--- src/rtl/div_issue_queue.sv ---
// rtl/div_issue_queue.sv - in-order divide request queue feeding the integer divider
//
// Ports:
//   clk, reset (async, active-low), flush
//   enq_valid/enq_ready, enq_srcA, enq_srcB, enq_rob_ptr, enq_hilo_prf_ptr, enq_is_signed
//   div_ready, div_complete   : divider status
//   start_div                 : one-cycle launch; srcA/srcB/rob_ptr/hilo_prf_ptr/is_signed_div valid with it
//   occupancy, empty, div_busy: queue and divider tracking
module div_issue_queue #(
    parameter int LG_W                = 5,
    parameter int LG_DEPTH            = 2,
    parameter int LG_ROB_ENTRIES      = 6,
    parameter int LG_HILO_PRF_ENTRIES = 3
) (
    input  logic                           clk,
    input  logic                           reset,
    input  logic                           flush,
    input  logic                           enq_valid,
    output logic                           enq_ready,
    input  logic [(1<<LG_W)-1:0]           enq_srcA,
    input  logic [(1<<LG_W)-1:0]           enq_srcB,
    input  logic [LG_ROB_ENTRIES-1:0]      enq_rob_ptr,
    input  logic [LG_HILO_PRF_ENTRIES-1:0] enq_hilo_prf_ptr,
    input  logic                           enq_is_signed,
    input  logic                           div_ready,
    input  logic                           div_complete,
    output logic                           start_div,
    output logic [(1<<LG_W)-1:0]           srcA,
    output logic [(1<<LG_W)-1:0]           srcB,
    output logic [LG_ROB_ENTRIES-1:0]      rob_ptr,
    output logic [LG_HILO_PRF_ENTRIES-1:0] hilo_prf_ptr,
    output logic                           is_signed_div,
    output logic [LG_DEPTH:0]              occupancy,
    output logic                           empty,
    output logic                           div_busy
);

    localparam int W     = 1 << LG_W;
    localparam int DEPTH = 1 << LG_DEPTH;

    logic [W-1:0]                   mem_a    [DEPTH];
    logic [W-1:0]                   mem_b    [DEPTH];
    logic [LG_ROB_ENTRIES-1:0]      mem_rob  [DEPTH];
    logic [LG_HILO_PRF_ENTRIES-1:0] mem_hilo [DEPTH];
    logic                           mem_sgn  [DEPTH];

    // Pointers carry one extra MSB so full and empty are distinguishable.
    logic [LG_DEPTH:0] head;
    logic [LG_DEPTH:0] tail;
    logic              full;
    logic              enq_fire;

    assign full      = (head[LG_DEPTH] != tail[LG_DEPTH]) &&
                       (head[LG_DEPTH-1:0] == tail[LG_DEPTH-1:0]);
    assign empty     = (head == tail);
    assign occupancy = tail - head;
    assign enq_ready = !full;

    // A full queue refuses enqueue even if the head leaves this same cycle.
    assign enq_fire  = enq_valid && !full && !flush;
    assign start_div = !empty && div_ready && !flush && !div_busy;

    assign srcA          = mem_a[head[LG_DEPTH-1:0]];
    assign srcB          = mem_b[head[LG_DEPTH-1:0]];
    assign rob_ptr       = mem_rob[head[LG_DEPTH-1:0]];
    assign hilo_prf_ptr  = mem_hilo[head[LG_DEPTH-1:0]];
    assign is_signed_div = mem_sgn[head[LG_DEPTH-1:0]];

    // Payload storage needs no reset: it is only observed behind a valid head.
    always_ff @(posedge clk) begin
        if (enq_fire) begin
            mem_a[tail[LG_DEPTH-1:0]]    <= enq_srcA;
            mem_b[tail[LG_DEPTH-1:0]]    <= enq_srcB;
            mem_rob[tail[LG_DEPTH-1:0]]  <= enq_rob_ptr;
            mem_hilo[tail[LG_DEPTH-1:0]] <= enq_hilo_prf_ptr;
            mem_sgn[tail[LG_DEPTH-1:0]]  <= enq_is_signed;
        end
    end

    always_ff @(posedge clk or negedge reset) begin
        if (!reset) begin
            head     <= '0;
            tail     <= '0;
            div_busy <= 1'b0;
        end else begin
            // start_div is suppressed during flush, so head is stable and
            // collapsing tail onto it empties the queue.
            if (start_div) begin
                head <= head + 1'b1;
            end
            if (flush) begin
                tail <= head;
            end else if (enq_fire) begin
                tail <= tail + 1'b1;
            end
            // A launch wins over a coincident completion; flush leaves the
            // in-flight divide alone since its writeback still arrives.
            if (start_div) begin
                div_busy <= 1'b1;
            end else if (div_complete) begin
                div_busy <= 1'b0;
            end
        end
    end

endmodule

--- config.mk ---
export PLATFORM = asap7
export DESIGN_NAME = div_issue_queue
export DESIGN_NICKNAME = d
export VERILOG_FILES = /design/src/rtl/div_issue_queue.sv
export SDC_FILE = /design/constraint.sdc
export NUM_CORES = 1
export LEC_CHECK = 0
export BUFFER_PORTS_ARGS = -buffer_cell BUFx2_ASAP7_75t_R
export CORE_MARGIN = 0.5
export CORE_UTILIZATION = 60
export CORNER = BC
export CTS_CLUSTER_SIZE = 10
export DETAILED_ROUTE_END_ITERATION = 8
export PLACE_DENSITY = 0.82
export SYNTH_ARGS = -nofsm -noshare
export SYNTH_HDL_FRONTEND = slang
export SYNTH_SLANG_ARGS = --single-unit
--- constraint.sdc ---
# times in ps, capacitances in fF
create_clock -name clk -period 270 [get_ports clk]
set_input_delay 13.5 -clock clk [delete_from_list [all_inputs] [get_ports clk]]
set_output_delay 13.5 -clock clk [all_outputs]
set_load 0.5 [all_outputs]
==> results.md, run 1 <==
- Using the TritonRoute via totals, the vias-per-cell ratio works out to 7.482.
- The overall routed net length is between 4000 and 5000 µm.
- In this run the worst hold path is classified as in -> reg.
- Dividing the detail-routed wire length by the instance count gives 2.137 µm.
- The number of antenna diodes in the final layout is 0.
- The area of the multi-input gates is about 95 µm².
- The M2 layer usage reported by global route is 34.44%.
- The M4 demand-to-capacity share in global routing is between 3 and 4%.
- For this run, the leading register cell type out of synthesis is DFFHQNx1_ASAP7_75t_R.
- The later-pin clock latency in the skew report is ~70 ps.
- The depth of the worst register-to-register path is 8.
- The DRC marker count from the first detailed-route iteration is about 430.
- The root buffer selected by CTS is BUFx4_ASAP7_75t_R.
- The first-pass iteration count of the detailed router is 4.
- Derived from the worst setup path, the maximum achievable clock frequency is 3733 MHz.
- The worst pin sits at a relative slew slack of 54.40%.
- The number of top-level pins is roughly 160.
- The destination of the worst register-to-register timing path is mem_a[0][27]$_DFFE_PP_.
- The startpoint type of the worst setup path is a register.
- Cells fill around three quarters of the core in the end.
- The remaining design rule violation count is 0.
- The number of slew-limit violations in the final report is 0.
- The top cell types in the final layout, fill and taps aside, are 486 x BUFx2_ASAP7_75t_R, 342 x AO21x1_ASAP7_75t_R, 296 x DFFHQNx1_ASAP7_75t_R.
- For this design the ratio of total power to cell area is roughly 43000 nW/µm².
- The maximum level of the CTS H-tree is 2.
- Clock-pin slew was measured on the worst setup and hold paths at around 12 ps.
- The share of flip-flops with an asynchronous set or reset is approximately 2.3%.
- The last weighted congestion value of the routability-driven placer is roughly 0.55.
- Data arrives at the worst endpoint at 254 ps.
- The row count is between 60 and 70.
- The floorplan core area is ~340 µm².
- The worst register-to-register path has a setup slack of between 10 and 15 ps.
- The mean instance size in the synthesized netlist is between 0.1 and 0.15 µm².
- The buffer depth of the longest clock path is 3.
- The detailed router placed 16969 vias in this run.
- The number of clock buffers inserted by TritonCTS is 37.
- The worst-margin pin slew is approximately 150 ps.
- The post-route netlist has roughly 37% of its cells at a drive strength greater than 1.
- The final total negative setup slack is 0 ps.
- The sort of element at the end of the critical path is an output port.
- The post-layout net count is between 2000 and 2500.
- The fraction of the cycle the final worst path needs is roughly 99%.
- The number of global-route vias before repair is roughly 16000.
- The mapped netlist covers 207.6 µm².
- IR analysis of the VDD net gives a maximum drop of ~0.011 V.
- The most used routing layer in global routing is M2.
- The number of inserted filler cells in the final layout is between 1500 and 2000.
- The first global-routing pass estimated between 7000 and 8000 µm of wire.
- In this run the tool buffered the top-level ports with between 150 and 200 buffer cells.
- The finished layout holds ~2300 standard cells, fillers aside.
- The die covers between 300 and 400 µm².
- The total of max-cap violations is 0.
- The remaining number of nets flagged by the antenna check after routing is 0.
- In this run, synthesis produced a sequential element count of around 300.
- For hold timing, the worst endpoint is mem_b[3][6]$_DFFE_PP_.
- Sequential elements use between 40% and 50% of the synthesized area.
- Entering global routing, the biggest net connects 76 pins.
- The number of cells on the worst hold path is 6.
- The run finished with clean final reports.
- The height of the chip is around 20 µm.
- The M3 track utilization from global routing is 31.28%.
- The worst hold path begins at enq_srcB[6].
- The worst setup path is of the reg -> out kind.
- The critical path required time is about 260 ps.
- The tree built by TritonCTS fans out to 303 sinks.
- For this run, the total global-route usage over all layers was measured as approximately 15%.
- The number of hold violations in the final report is 0.
- Of the post-synthesis cell area, the dominant cell type holds between 40% and 50%.
- The routed design could run at a clock period as short as ~270 ps.
- Registers take just under 90 µm².
- After legalization and detailed placement, the total HPWL measured approximately 2500 µm.
- The warning count from the yosys run is 1.
- The standby leakage power is 149.0 nW.
- The cell count after placement is 1880.
- The final worst hold slack is between 3 and 4 ps.
- Counting distinct cell types in the post-synthesis netlist gives 29.
- The layout overhead on the synthesized area is 20.05%.
- The x dimension of the die is about 20 µm.
- Setup violations remaining at the end of the flow were counted as 0.
- The CTS tree is built.
- Synthesis produced roughly 1700 cells.
- Leaving out fill and tap cells, the most frequent cell in the layout is BUFx2_ASAP7_75t_R.
- Ranked by total cell area, the synthesized netlist is headed by DFFHQNx1_ASAP7_75t_R 42%, AO21x1_ASAP7_75t_R 14%, AND3x1_ASAP7_75t_R 9.5%.
- The total overflow left after global routing is 0.
- The biggest fanout along the worst timing path is 75.
- The cell taking the most area after synthesis is DFFHQNx1_ASAP7_75t_R.
- The initial core utilization is 61.05%.
- The worst register-to-register path begins at head[1]$_DFFE_PN0P_.
- Clock skew on the completed layout was measured at roughly 4.3 ps.
==> worst max-delay path, cell delays in order, from the launching register on <==
cell and delay (ps):
DFFASRHQNx1_ASAP7_75t_R 46, BUFx3_ASAP7_75t_R 20, BUFx10_ASAP7_75t_R 26, OA211x2_ASAP7_75t_R 45
AO21x1_ASAP7_75t_R 17, BUFx2_ASAP7_75t_R 14
==> synthesized netlist by cell type (6+ instances only) <==
master and n:
AND3x1_ASAP7_75t_R 225, AND4x1_ASAP7_75t_R 6, AO21x1_ASAP7_75t_R 342, AO21x2_ASAP7_75t_R 31, AOI21x1_ASAP7_75t_R 75, BUFx2_ASAP7_75t_R 86, BUFx3_ASAP7_75t_R 30, BUFx4f_ASAP7_75t_R 14
BUFx6f_ASAP7_75t_R 15, DFFASRHQNx1_ASAP7_75t_R 7, DFFHQNx1_ASAP7_75t_R 296, INVx1_ASAP7_75t_R 232, NAND2x1_ASAP7_75t_R 152, OA211x2_ASAP7_75t_R 75, OA21x2_ASAP7_75t_R 74, XNOR2x2_ASAP7_75t_R 6
==> registers in the layout (all words and copies together) (netlist names) <==
signal	cells
div_busy	1
mem_rob	24
mem_sgn	4
head	3
mem_hilo	12
tail	3
mem_a	128
mem_b	128
==> timing repair <==
item                                   CTS  global route
setup buffers                            4             5
gates cloned                             6             5
hold buffers                           316             0
setup endpoints to repair               77            81
endpoints found under the hold margin  310             0
pin swaps                                2             9
gates resized for setup                 35            13
==> per-layer routing <==
metal | share of wire (%) | vias up | routed length [µm]
M1 | - | 6460 | -
M2 | 33 | 8897 | 1587
M3 | 51 | 1449 | 2459
M4 | 14 | 163 | 680
M5 | 2.5 | 0 | 119
M6 | 0 | 0 | 0
M7 | 0 | - | 0
==> metrics by stage <==
stage          area, µm²  power, mW  setup WS, ps
4_1_cts            247.8      10.42       -0.6270
5_1_grt            249.2      10.91       -0.6091
6_report           249.2      10.60         2.138
3_5_place_dp       214.7      8.698         26.07
3_3_place_gp       214.7      8.643         28.11
2_1_floorplan      207.9      8.011         66.98
==> where the power goes <==
group	internal [mW]	total, mW	switching (mW)
Combinational	2.97	5.58	2.61
Clock	0.679	1.27	0.593
Sequential	3.27	3.75	0.484
==> worst max-delay path by stage <==
stage,start,slack [ps],end,cells past startpoint
detailed placement,head[2]$_DFFE_PN0P_,26,mem_b[1][16]$_DFFE_PP_,6
global route,head[1]$_DFFE_PN0P_,-0.6,is_signed_div,7
finish,head[0]$_DFFE_PN0P_,2,srcB[28],5
CTS,head[1]$_DFFE_PN0P_,-0.6,srcA[16],6
global placement,tail[1]$_DFFE_PN0P_,28,mem_b[1][16]$_DFFE_PP_,6
floorplan,head[2]$_DFFE_PN0P_,67,tail[2]$_DFFE_PN0P_,7
==> cell type report <==
cell class,count,area share [%]
multi-input combinational,1003,38.12
sequential,303,35.69
timing repair buffer,532,17.33
inverter,233,4.101
clock buffer,52,2.989
tap,136,1.591
tie,7,0.1228
clock inverter,2,0.05850
==> logic make-up after synthesis <==
| kind of cell | Yosys count | share of synthesized area [%] |
|---|---|---|
| adders and majority gates | 1 | 0.09831 |
| AOI/OAI and AO/OA | 598 | 28.10 |
| other | 1 | 0.02107 |
| and+or+nand+nor | 395 | 16.81 |
| buffers and inverters | 381 | 11.42 |
| xor gates and xnor gates | 9 | 0.6952 |
| DFF | 303 | 42.85 |
Note: power is estimated with default switching activity, not from simulation.
==> run 2: changes to the inputs <==
--- a/config.mk
+++ b/config.mk
@@ -5,9 +5,12 @@
 export SDC_FILE = /design/constraint.sdc
 export NUM_CORES = 1
 export LEC_CHECK = 0
-export BUFFER_PORTS_ARGS = -buffer_cell BUFx2_ASAP7_75t_R
+export BUFFER_PORTS_ARGS = -buffer_cell BUFx3_ASAP7_75t_R
+export CAP_MARGIN = 20
+export CELL_PAD_IN_SITES_DETAIL_PLACEMENT = 0
+export CELL_PAD_IN_SITES_GLOBAL_PLACEMENT = 1
 export CORE_MARGIN = 0.5
-export CORE_UTILIZATION = 60
+export CORE_UTILIZATION = 47
 export CORNER = BC
 export CTS_CLUSTER_SIZE = 10
 export DETAILED_ROUTE_END_ITERATION = 8
==> results.md, run 2 (same netlist as run 1, synthesis figures left out) <==
- In this run the standard cell core region covers roughly 440 µm².
- After global routing the overflow that remains totals 0.
- The number of slew-limit violations in the final report is 15.
- TritonCTS built the clock tree.
- The maximum level of the CTS H-tree is 2.
- The count of nets left with antenna violations once routing finished came out at 0.
- STA classifies the critical path endpoint as a register.
- The largest voltage drop on the vdd net is approximately 0.012 V.
- The last weighted congestion value of the routability-driven placer is around 0.54.
- In this run the worst hold path is classified as in -> reg.
- The initial core utilization is around 48%.
- The length of routed M4 wiring is roughly 580 µm.
- Traced cell by cell, the critical path runs through BUFx3, AND4x2, BUFx24, AOI21x1, AO21x1, BUFx2.
- The first detailed-routing pass ran for 6 iterations.
- The via total after detailed routing is 17354.
- The worst-margin pin slew is roughly 340 ps.
- Setup repair after global routing could not meet its margin everywhere.
- The CTS sink count is 303.
- The master of the slowest instance on the critical path is DFFASRHQNx1_ASAP7_75t_R.
- The smallest clock period supported by the final layout is computed as ~290 ps.
- In the final design database the tool counted 2314 nets.
- The biggest fanout along the worst timing path is 74.
- The final worst hold slack is 8.520 ps.
- The cell type group with the largest total delay on the critical path is buffers and inverters.
- Once layout is complete, the utilization of the core stands at between 60 and 70%.
- The quantity of I/O buffers inserted on ports is 160.
- Counting tap cells, the placed design contains a total of around 1900 instances.
- Global routing consumed, over all layers together, between 10% and 20% of the routing resources.
- The fmax is 3465 MHz.
- The clock-pin slew of the registers on the worst-case setup and hold paths is roughly 12 ps.
- The number of clock buffers inserted by TritonCTS is 37.
- After detailed routing, the number of remaining DRC violations is 0.
- The buffer depth of the longest clock path is 3.
- Max-cap violations in this run came to 0.
- The power density over cell area is roughly 43000 nW/µm².
- For this design the static power due to leakage is ~170 nW.
- The row count is 77.
- For this block, the routed nets add up to just over 5000 µm of wire.
- The commonest non-fill, non-tap cell in the layout is BUFx2_ASAP7_75t_R.
- The number of hold violations in the final report came to 0.
- The HPWL after detailed placement is around 2700 µm.
- The number of buffer and inverter stages on the critical path is 3.
- The data arrival time of the worst path is around 350 ps.
- The layout overhead on the synthesized area is 28.03%.
- The startpoint type of the worst setup path is a register.
- The run finished, with violations left.
- For the final database, setup skew stands at between 4 and 5 ps.
- The total power is 11.31 mW.
- Setup violations remaining at the end of the flow were counted as between 60 and 70.
- The DRC marker count from the first detailed-route iteration is about 290.
- The checks that failed: max-slew violations, negative setup slack.
- The floorplan step defined a die boundary enclosing approximately 480 µm².
- In the layout the commonest cells are 410 x BUFx2_ASAP7_75t_R, 342 x AO21x1_ASAP7_75t_R, 296 x DFFHQNx1_ASAP7_75t_R.
- The finished layout holds 2405 standard cells, fillers aside.
- In this run the horizontal extent of the chip is 22.02 µm.
- The largest single stage delay on the critical path is between 40 and 50 ps.
- The worst pin sits at a relative slew slack of -5.790%.
- The later-pin clock latency in the skew report is ~74 ps.
- The M3 routed wirelength is ~2500 µm.
- The routed via count divided by cell count is ~7.2.
- The number of global-route vias before repair is 15727.
- The height of the chip is roughly 22 µm.
- Of the cells placed in the final design, the portion with a size suffix greater than 1 is roughly two fifths.
- The repair_antennas step left the layout with diodes totalling 0.
- Setup slack on the critical path of the routed design comes to -18.63 ps.
- Entering global routing, the biggest net connects 75 pins.
- The critical path required time is about 330 ps.
- After detailed routing, the wire length on M2 is around 2000 µm.
- The fraction of the cycle the final worst path needs is 106.9%.
- The number of top-level pins is between 150 and 200.
- The start-to-end type of the worst setup path is reg -> reg.
- Setup total negative slack on the finished layout was measured at -402.3 ps.
- The detail-routed net length per standard cell is around 2.1 µm.
- The global-route wire length before repair is slightly below 8000 µm.
- The root buffer selected by CTS is BUFx4_ASAP7_75t_R.
==> run 2: area by class of cell <==
cell class	count	area (µm²)
sequential	303	88.97
clock inverter	1	0.07290
clock buffer	56	7.786
multi-input combinational	1003	96.69
fill	2346	169.8
timing repair buffer	648	57.27
tap	154	4.491
inverter	233	10.22
tie	7	0.3062
==> run 2: report_power, final <==
| part | total [mW] | switching (mW) | internal, mW |
|---|---|---|---|
| combinational | 6.23 | 2.75 | 3.48 |
| clock | 1.30 | 0.601 | 0.700 |
| sequential | 3.78 | 0.508 | 3.27 |
| total | 11.3 | 3.86 | 7.45 |
==> run 2: path summary, 6_finish.rpt <==
path	start	endpoint	slack, ps	cells after the start
max reg2reg	tail[0]$_DFFE_PN0P_	mem_a[0][19]$_DFFE_PP_	-19	6
min	flush	tail[0]$_DFFE_PN0P_	9	6
max	tail[0]$_DFFE_PN0P_	mem_a[0][19]$_DFFE_PP_	-19	6
min in group asynchronous	reset	head[1]$_DFFE_PN0P_	15	8
max in group asynchronous	reset	head[0]$_DFFE_PN0P_	238	8
min reg2reg	mem_b[2][9]$_DFFE_PP_	mem_b[2][9]$_DFFE_PP_	45	2
==> run 2: what timing repair did <==
| item | in CTS | in global routing |
|---|---|---|
| gates resized for setup | 27 | 81 |
| hold buffers | 395 | 0 |
| endpoints found under the setup margin | 72 | 71 |
| setup buffers | 7 | 18 |
| endpoints found under the hold margin | 310 | 0 |
| pin swaps | 1 | 21 |
| gates cloned | 6 | 16 |
==> run 2: per-layer routing <==
layer	up-vias	global-route usage, %	share of wire, %
M7	-	0	0
M6	0	0	0
M5	0	2.302	2.4
M4	162	2.474	11
M3	1143	24.74	48
M2	9354	30.15	39
M1	6695	-	-
==> run 2: stage by stage <==
stage                     area (µm²)  worst slack, ps
after detailed placement       219.0            33.18
after CTS                      258.1           -5.424
after floorplan                207.9            66.98
after global routing           265.8           -15.44
after global placement         219.0            36.53
final                          265.8           -18.63
==> run 2: tightest hold or removal path, delay by kind of cell <==
kind,cells,cell delay (ps)
AOI/OAI and AO/OA,1,13
buffers and inverters,4,51
and+or+nand+nor,1,16
==> run 3: changes to the inputs <==
--- a/config.mk
+++ b/config.mk
@@ -9,6 +9,7 @@
 export CAP_MARGIN = 20
 export CELL_PAD_IN_SITES_DETAIL_PLACEMENT = 0
 export CELL_PAD_IN_SITES_GLOBAL_PLACEMENT = 1
+export CORE_ASPECT_RATIO = 0.8
 export CORE_MARGIN = 0.5
 export CORE_UTILIZATION = 47
 export CORNER = BC
==> results.md, run 3 (same netlist as run 1, synthesis figures left out) <==
- The last weighted congestion value of the routability-driven placer is 0.5283.
- The sort of element at the end of the critical path is a register.
- The number of buffers and inverters on the critical path is 4.
- The H-tree generated during clock tree synthesis spans 2 levels.
- The final route contains 16664 vias.
- The floorplan has 69 rows.
- The worst setup skew after layout is ~6.1 ps.
- Entering global routing, the biggest net connects 91 pins.
- The worst setup path is launched from a register.
- Dividing the detail-routed wire length by the instance count gives ~2.2 µm.
- 161 I/O pins were placed.
- Counting stages on the worst path, the most repeated cell is BUFx3_ASAP7_75t_R.
- The global routing stage identified its most utilized layer as M2.
- The classification of the worst-slack hold path is in -> reg.
- The number of hold violations in the final report was 0.
- In this run the static leakage power is 159.5 nW.
- Input and output buffers added on the ports amount to 160.
- For this run the aggregate overflow at the end of global routing stands at 0.
- In the layout the commonest cells are 342 x AO21x1_ASAP7_75t_R, 318 x BUFx2_ASAP7_75t_R, 296 x DFFHQNx1_ASAP7_75t_R.
- The most critical setup path has its startpoint at head[1]$_DFFE_PN0P_.
- For this run, global-route usage on M4 was measured as 2.513%.
- The count of inserted antenna diode cells is 0.
- The worst-case IR drop observed on VDD is approximately 0.015 V.
- The fmax is about 3500 MHz.
- The remaining number of nets flagged by the antenna check after routing is 0.
- Measured along the x axis, the die boundary spans between 20 and 25 µm.
- The final count of negative-setup-slack endpoints is 42.
- The final cell utilization of the core is approximately three fifths.
- No sink is reached through more buffers than the 3 on the longest clock path.
- In this run the tightest slew margin relative to its limit is roughly a fifth.
- Data arrives at the worst endpoint at 339 ps.
- Along the worst path, the maximum fanout reaches 78.
- In this run, CTS created clock tree buffers numbering 36.
- The critical path in this run is classified as reg -> reg.
- Grouping stages by cell kind, the critical path spends the most delay in buffers and inverters.
- The worst-margin pin slew is 252.2 ps.
- The DRC marker count from the first detailed-route iteration is between 300 and 400.
- In the final layout, the share of cells above drive strength 1 is 37.65%.
- The total of max-cap violations is 0.
- In this run the register-to-register setup slack is -16 ps.
- Clock latency on the worst-skew pair, taken at its later pin, is 66 ps.
- Counting every sink on the clock net gives ~300.
- The global-route wire length before repair is roughly 7400 µm.
- The clock-pin slew of the registers on the worst-case setup and hold paths is a little under 10 ps.
- The fraction of the cycle the final worst path needs is 105.8%.
- In this run the power density over the cells is between 40000 and 50000 nW/µm².
- For this run, the post-layout net count is 2200.
- In this run the vertical extent of the chip is 19.80 µm.
- The overall routed net length is slightly below 5000 µm.
- The hold path startpoint is div_ready.
- The HPWL after detailed placement is between 2000 and 3000 µm.
- The worst flop-to-flop path startpoint is head[1]$_DFFE_PN0P_.
- The floorplan core area is 436.6 µm².
- The initial utilization of the core area, before any placement, comes to between 40 and 50%.
- The largest single stage delay on the critical path is roughly 45 ps.
- The number of slew-limit violations in the final report is 0.
- Global routing used a little under an eighth of the available tracks.
- The signal on the critical path passes through BUFx3, XOR2x2, OR3x4, BUFx3, BUFx6f, AOI21x1, AO21x1, BUFx2.
- The final worst hold slack is just under 5 ps.
- Subtracting the final worst setup slack from the clock period gives around 290 ps.
- The area of the die is 485.0 µm².
- For this run, design rule violations remaining after detail routing come to 0.
- The post-route worst setup slack is -15.62 ps.
- In this run the clock root is driven by a BUFx8_ASAP7_75t_R.
- Leaving out fill and tap cells, the most frequent cell in the layout is AO21x1_ASAP7_75t_R.
- The number of global-route vias before repair is approximately 15000.
- On the critical path, the stage with the largest delay is an instance of DFFASRHQNx1_ASAP7_75t_R.
- In the global route stage, M3 resource usage came out at a little under a quarter.
- The CTS tree is built.
- Setup repair after global routing could not meet its margin everywhere.
- The flow ran to the end, but the final reports show violations.
- STA puts the critical path data required time at between 300 and 400 ps.
- The area growth from synthesis to layout is 23.75%.
- The final reports fail on negative setup slack.
- The M2 layer usage reported by global route is 29.36%.
- The layout has 2275 filler cells.
- The first-pass iteration count of the detailed router is 4.
- The routed via count divided by cell count is approximately 7.4.
run 3: changes by cell type in the layout (fill, tap and decap cells not counted), sizes merged:
cell,before,now
BUF,704,575
run 3: final timing paths:
| check | endpoint | depth (start not counted) |
|---|---|---|
| max | mem_b[0][18]$_DFFE_PP_ | 8 |
| min reg2reg | mem_a[3][6]$_DFFE_PP_ | 2 |
| min in group asynchronous | head[1]$_DFFE_PN0P_ | 7 |
| max reg2reg | mem_b[0][18]$_DFFE_PP_ | 8 |
| min | head[2]$_DFFE_PN0P_ | 5 |
| max in group asynchronous | head[0]$_DFFE_PN0P_ | 8 |
run 3: final cells by class:
type	count	area [µm²]	share of cell area, %
clock inverter	1	0.1166	0.04540
clock buffer	40	11.36	4.421
timing repair buffer	535	45.85	17.85
inverter	233	10.22	3.978
tap	138	4.024	1.566
tie	7	0.3062	0.1192
multi-input combinational	1003	96.08	37.40
sequential	303	88.97	34.63
run 3: layer usage:
metal | wire [µm] | vias to the layer above
M4 | 511 | 156
M3 | 2352 | 1063
M2 | 1981 | 8993
M5 | 120 | 0
M1 | - | 6452
M6 | 0 | 0
M7 | 0 | -
run 3: timing repair:
action | in CTS | in global routing
pin swaps | 2 | 14
setup buffers | 5 | 8
gates resized for setup | 16 | 46
hold buffers | 315 | 0
endpoints found under the setup margin | 67 | 74
cloned | 1 | 12
hold endpoints to repair | 310 | 0
run 3: where the power goes:
| group | switching, mW | internal [mW] |
|---|---|---|
| registers | 0.493 | 3.28 |
| logic | 2.64 | 3.18 |
| clock network | 0.702 | 1.17 |
run 3: worst min-delay path, stage by stage:
cell and delay [ps]:
BUFx2_ASAP7_75t_R 11, BUFx3_ASAP7_75t_R 12, AND4x1_ASAP7_75t_R 14, AND3x1_ASAP7_75t_R 13, XNOR2x2_ASAP7_75t_R 17
run 3: through the flow:
stage / cell area [µm²] / power (mW) / TNS (ps) / cells / setup WS [ps]
2_1_floorplan: 207.9 / 8.011 / 0 / 1694 / 66.98
3_3_place_gp: 216.8 / 8.868 / 0 / 1879 / 30.28
3_5_place_dp: 216.8 / 8.897 / 0 / 1879 / 28.98
4_1_cts: 252.4 / 11.16 / -1.796 / 2241 / -0.9036
5_1_grt: 256.9 / 11.83 / -158.0 / 2260 / -11.99
6_report: 256.9 / 11.47 / -321.9 / 2260 / -15.62
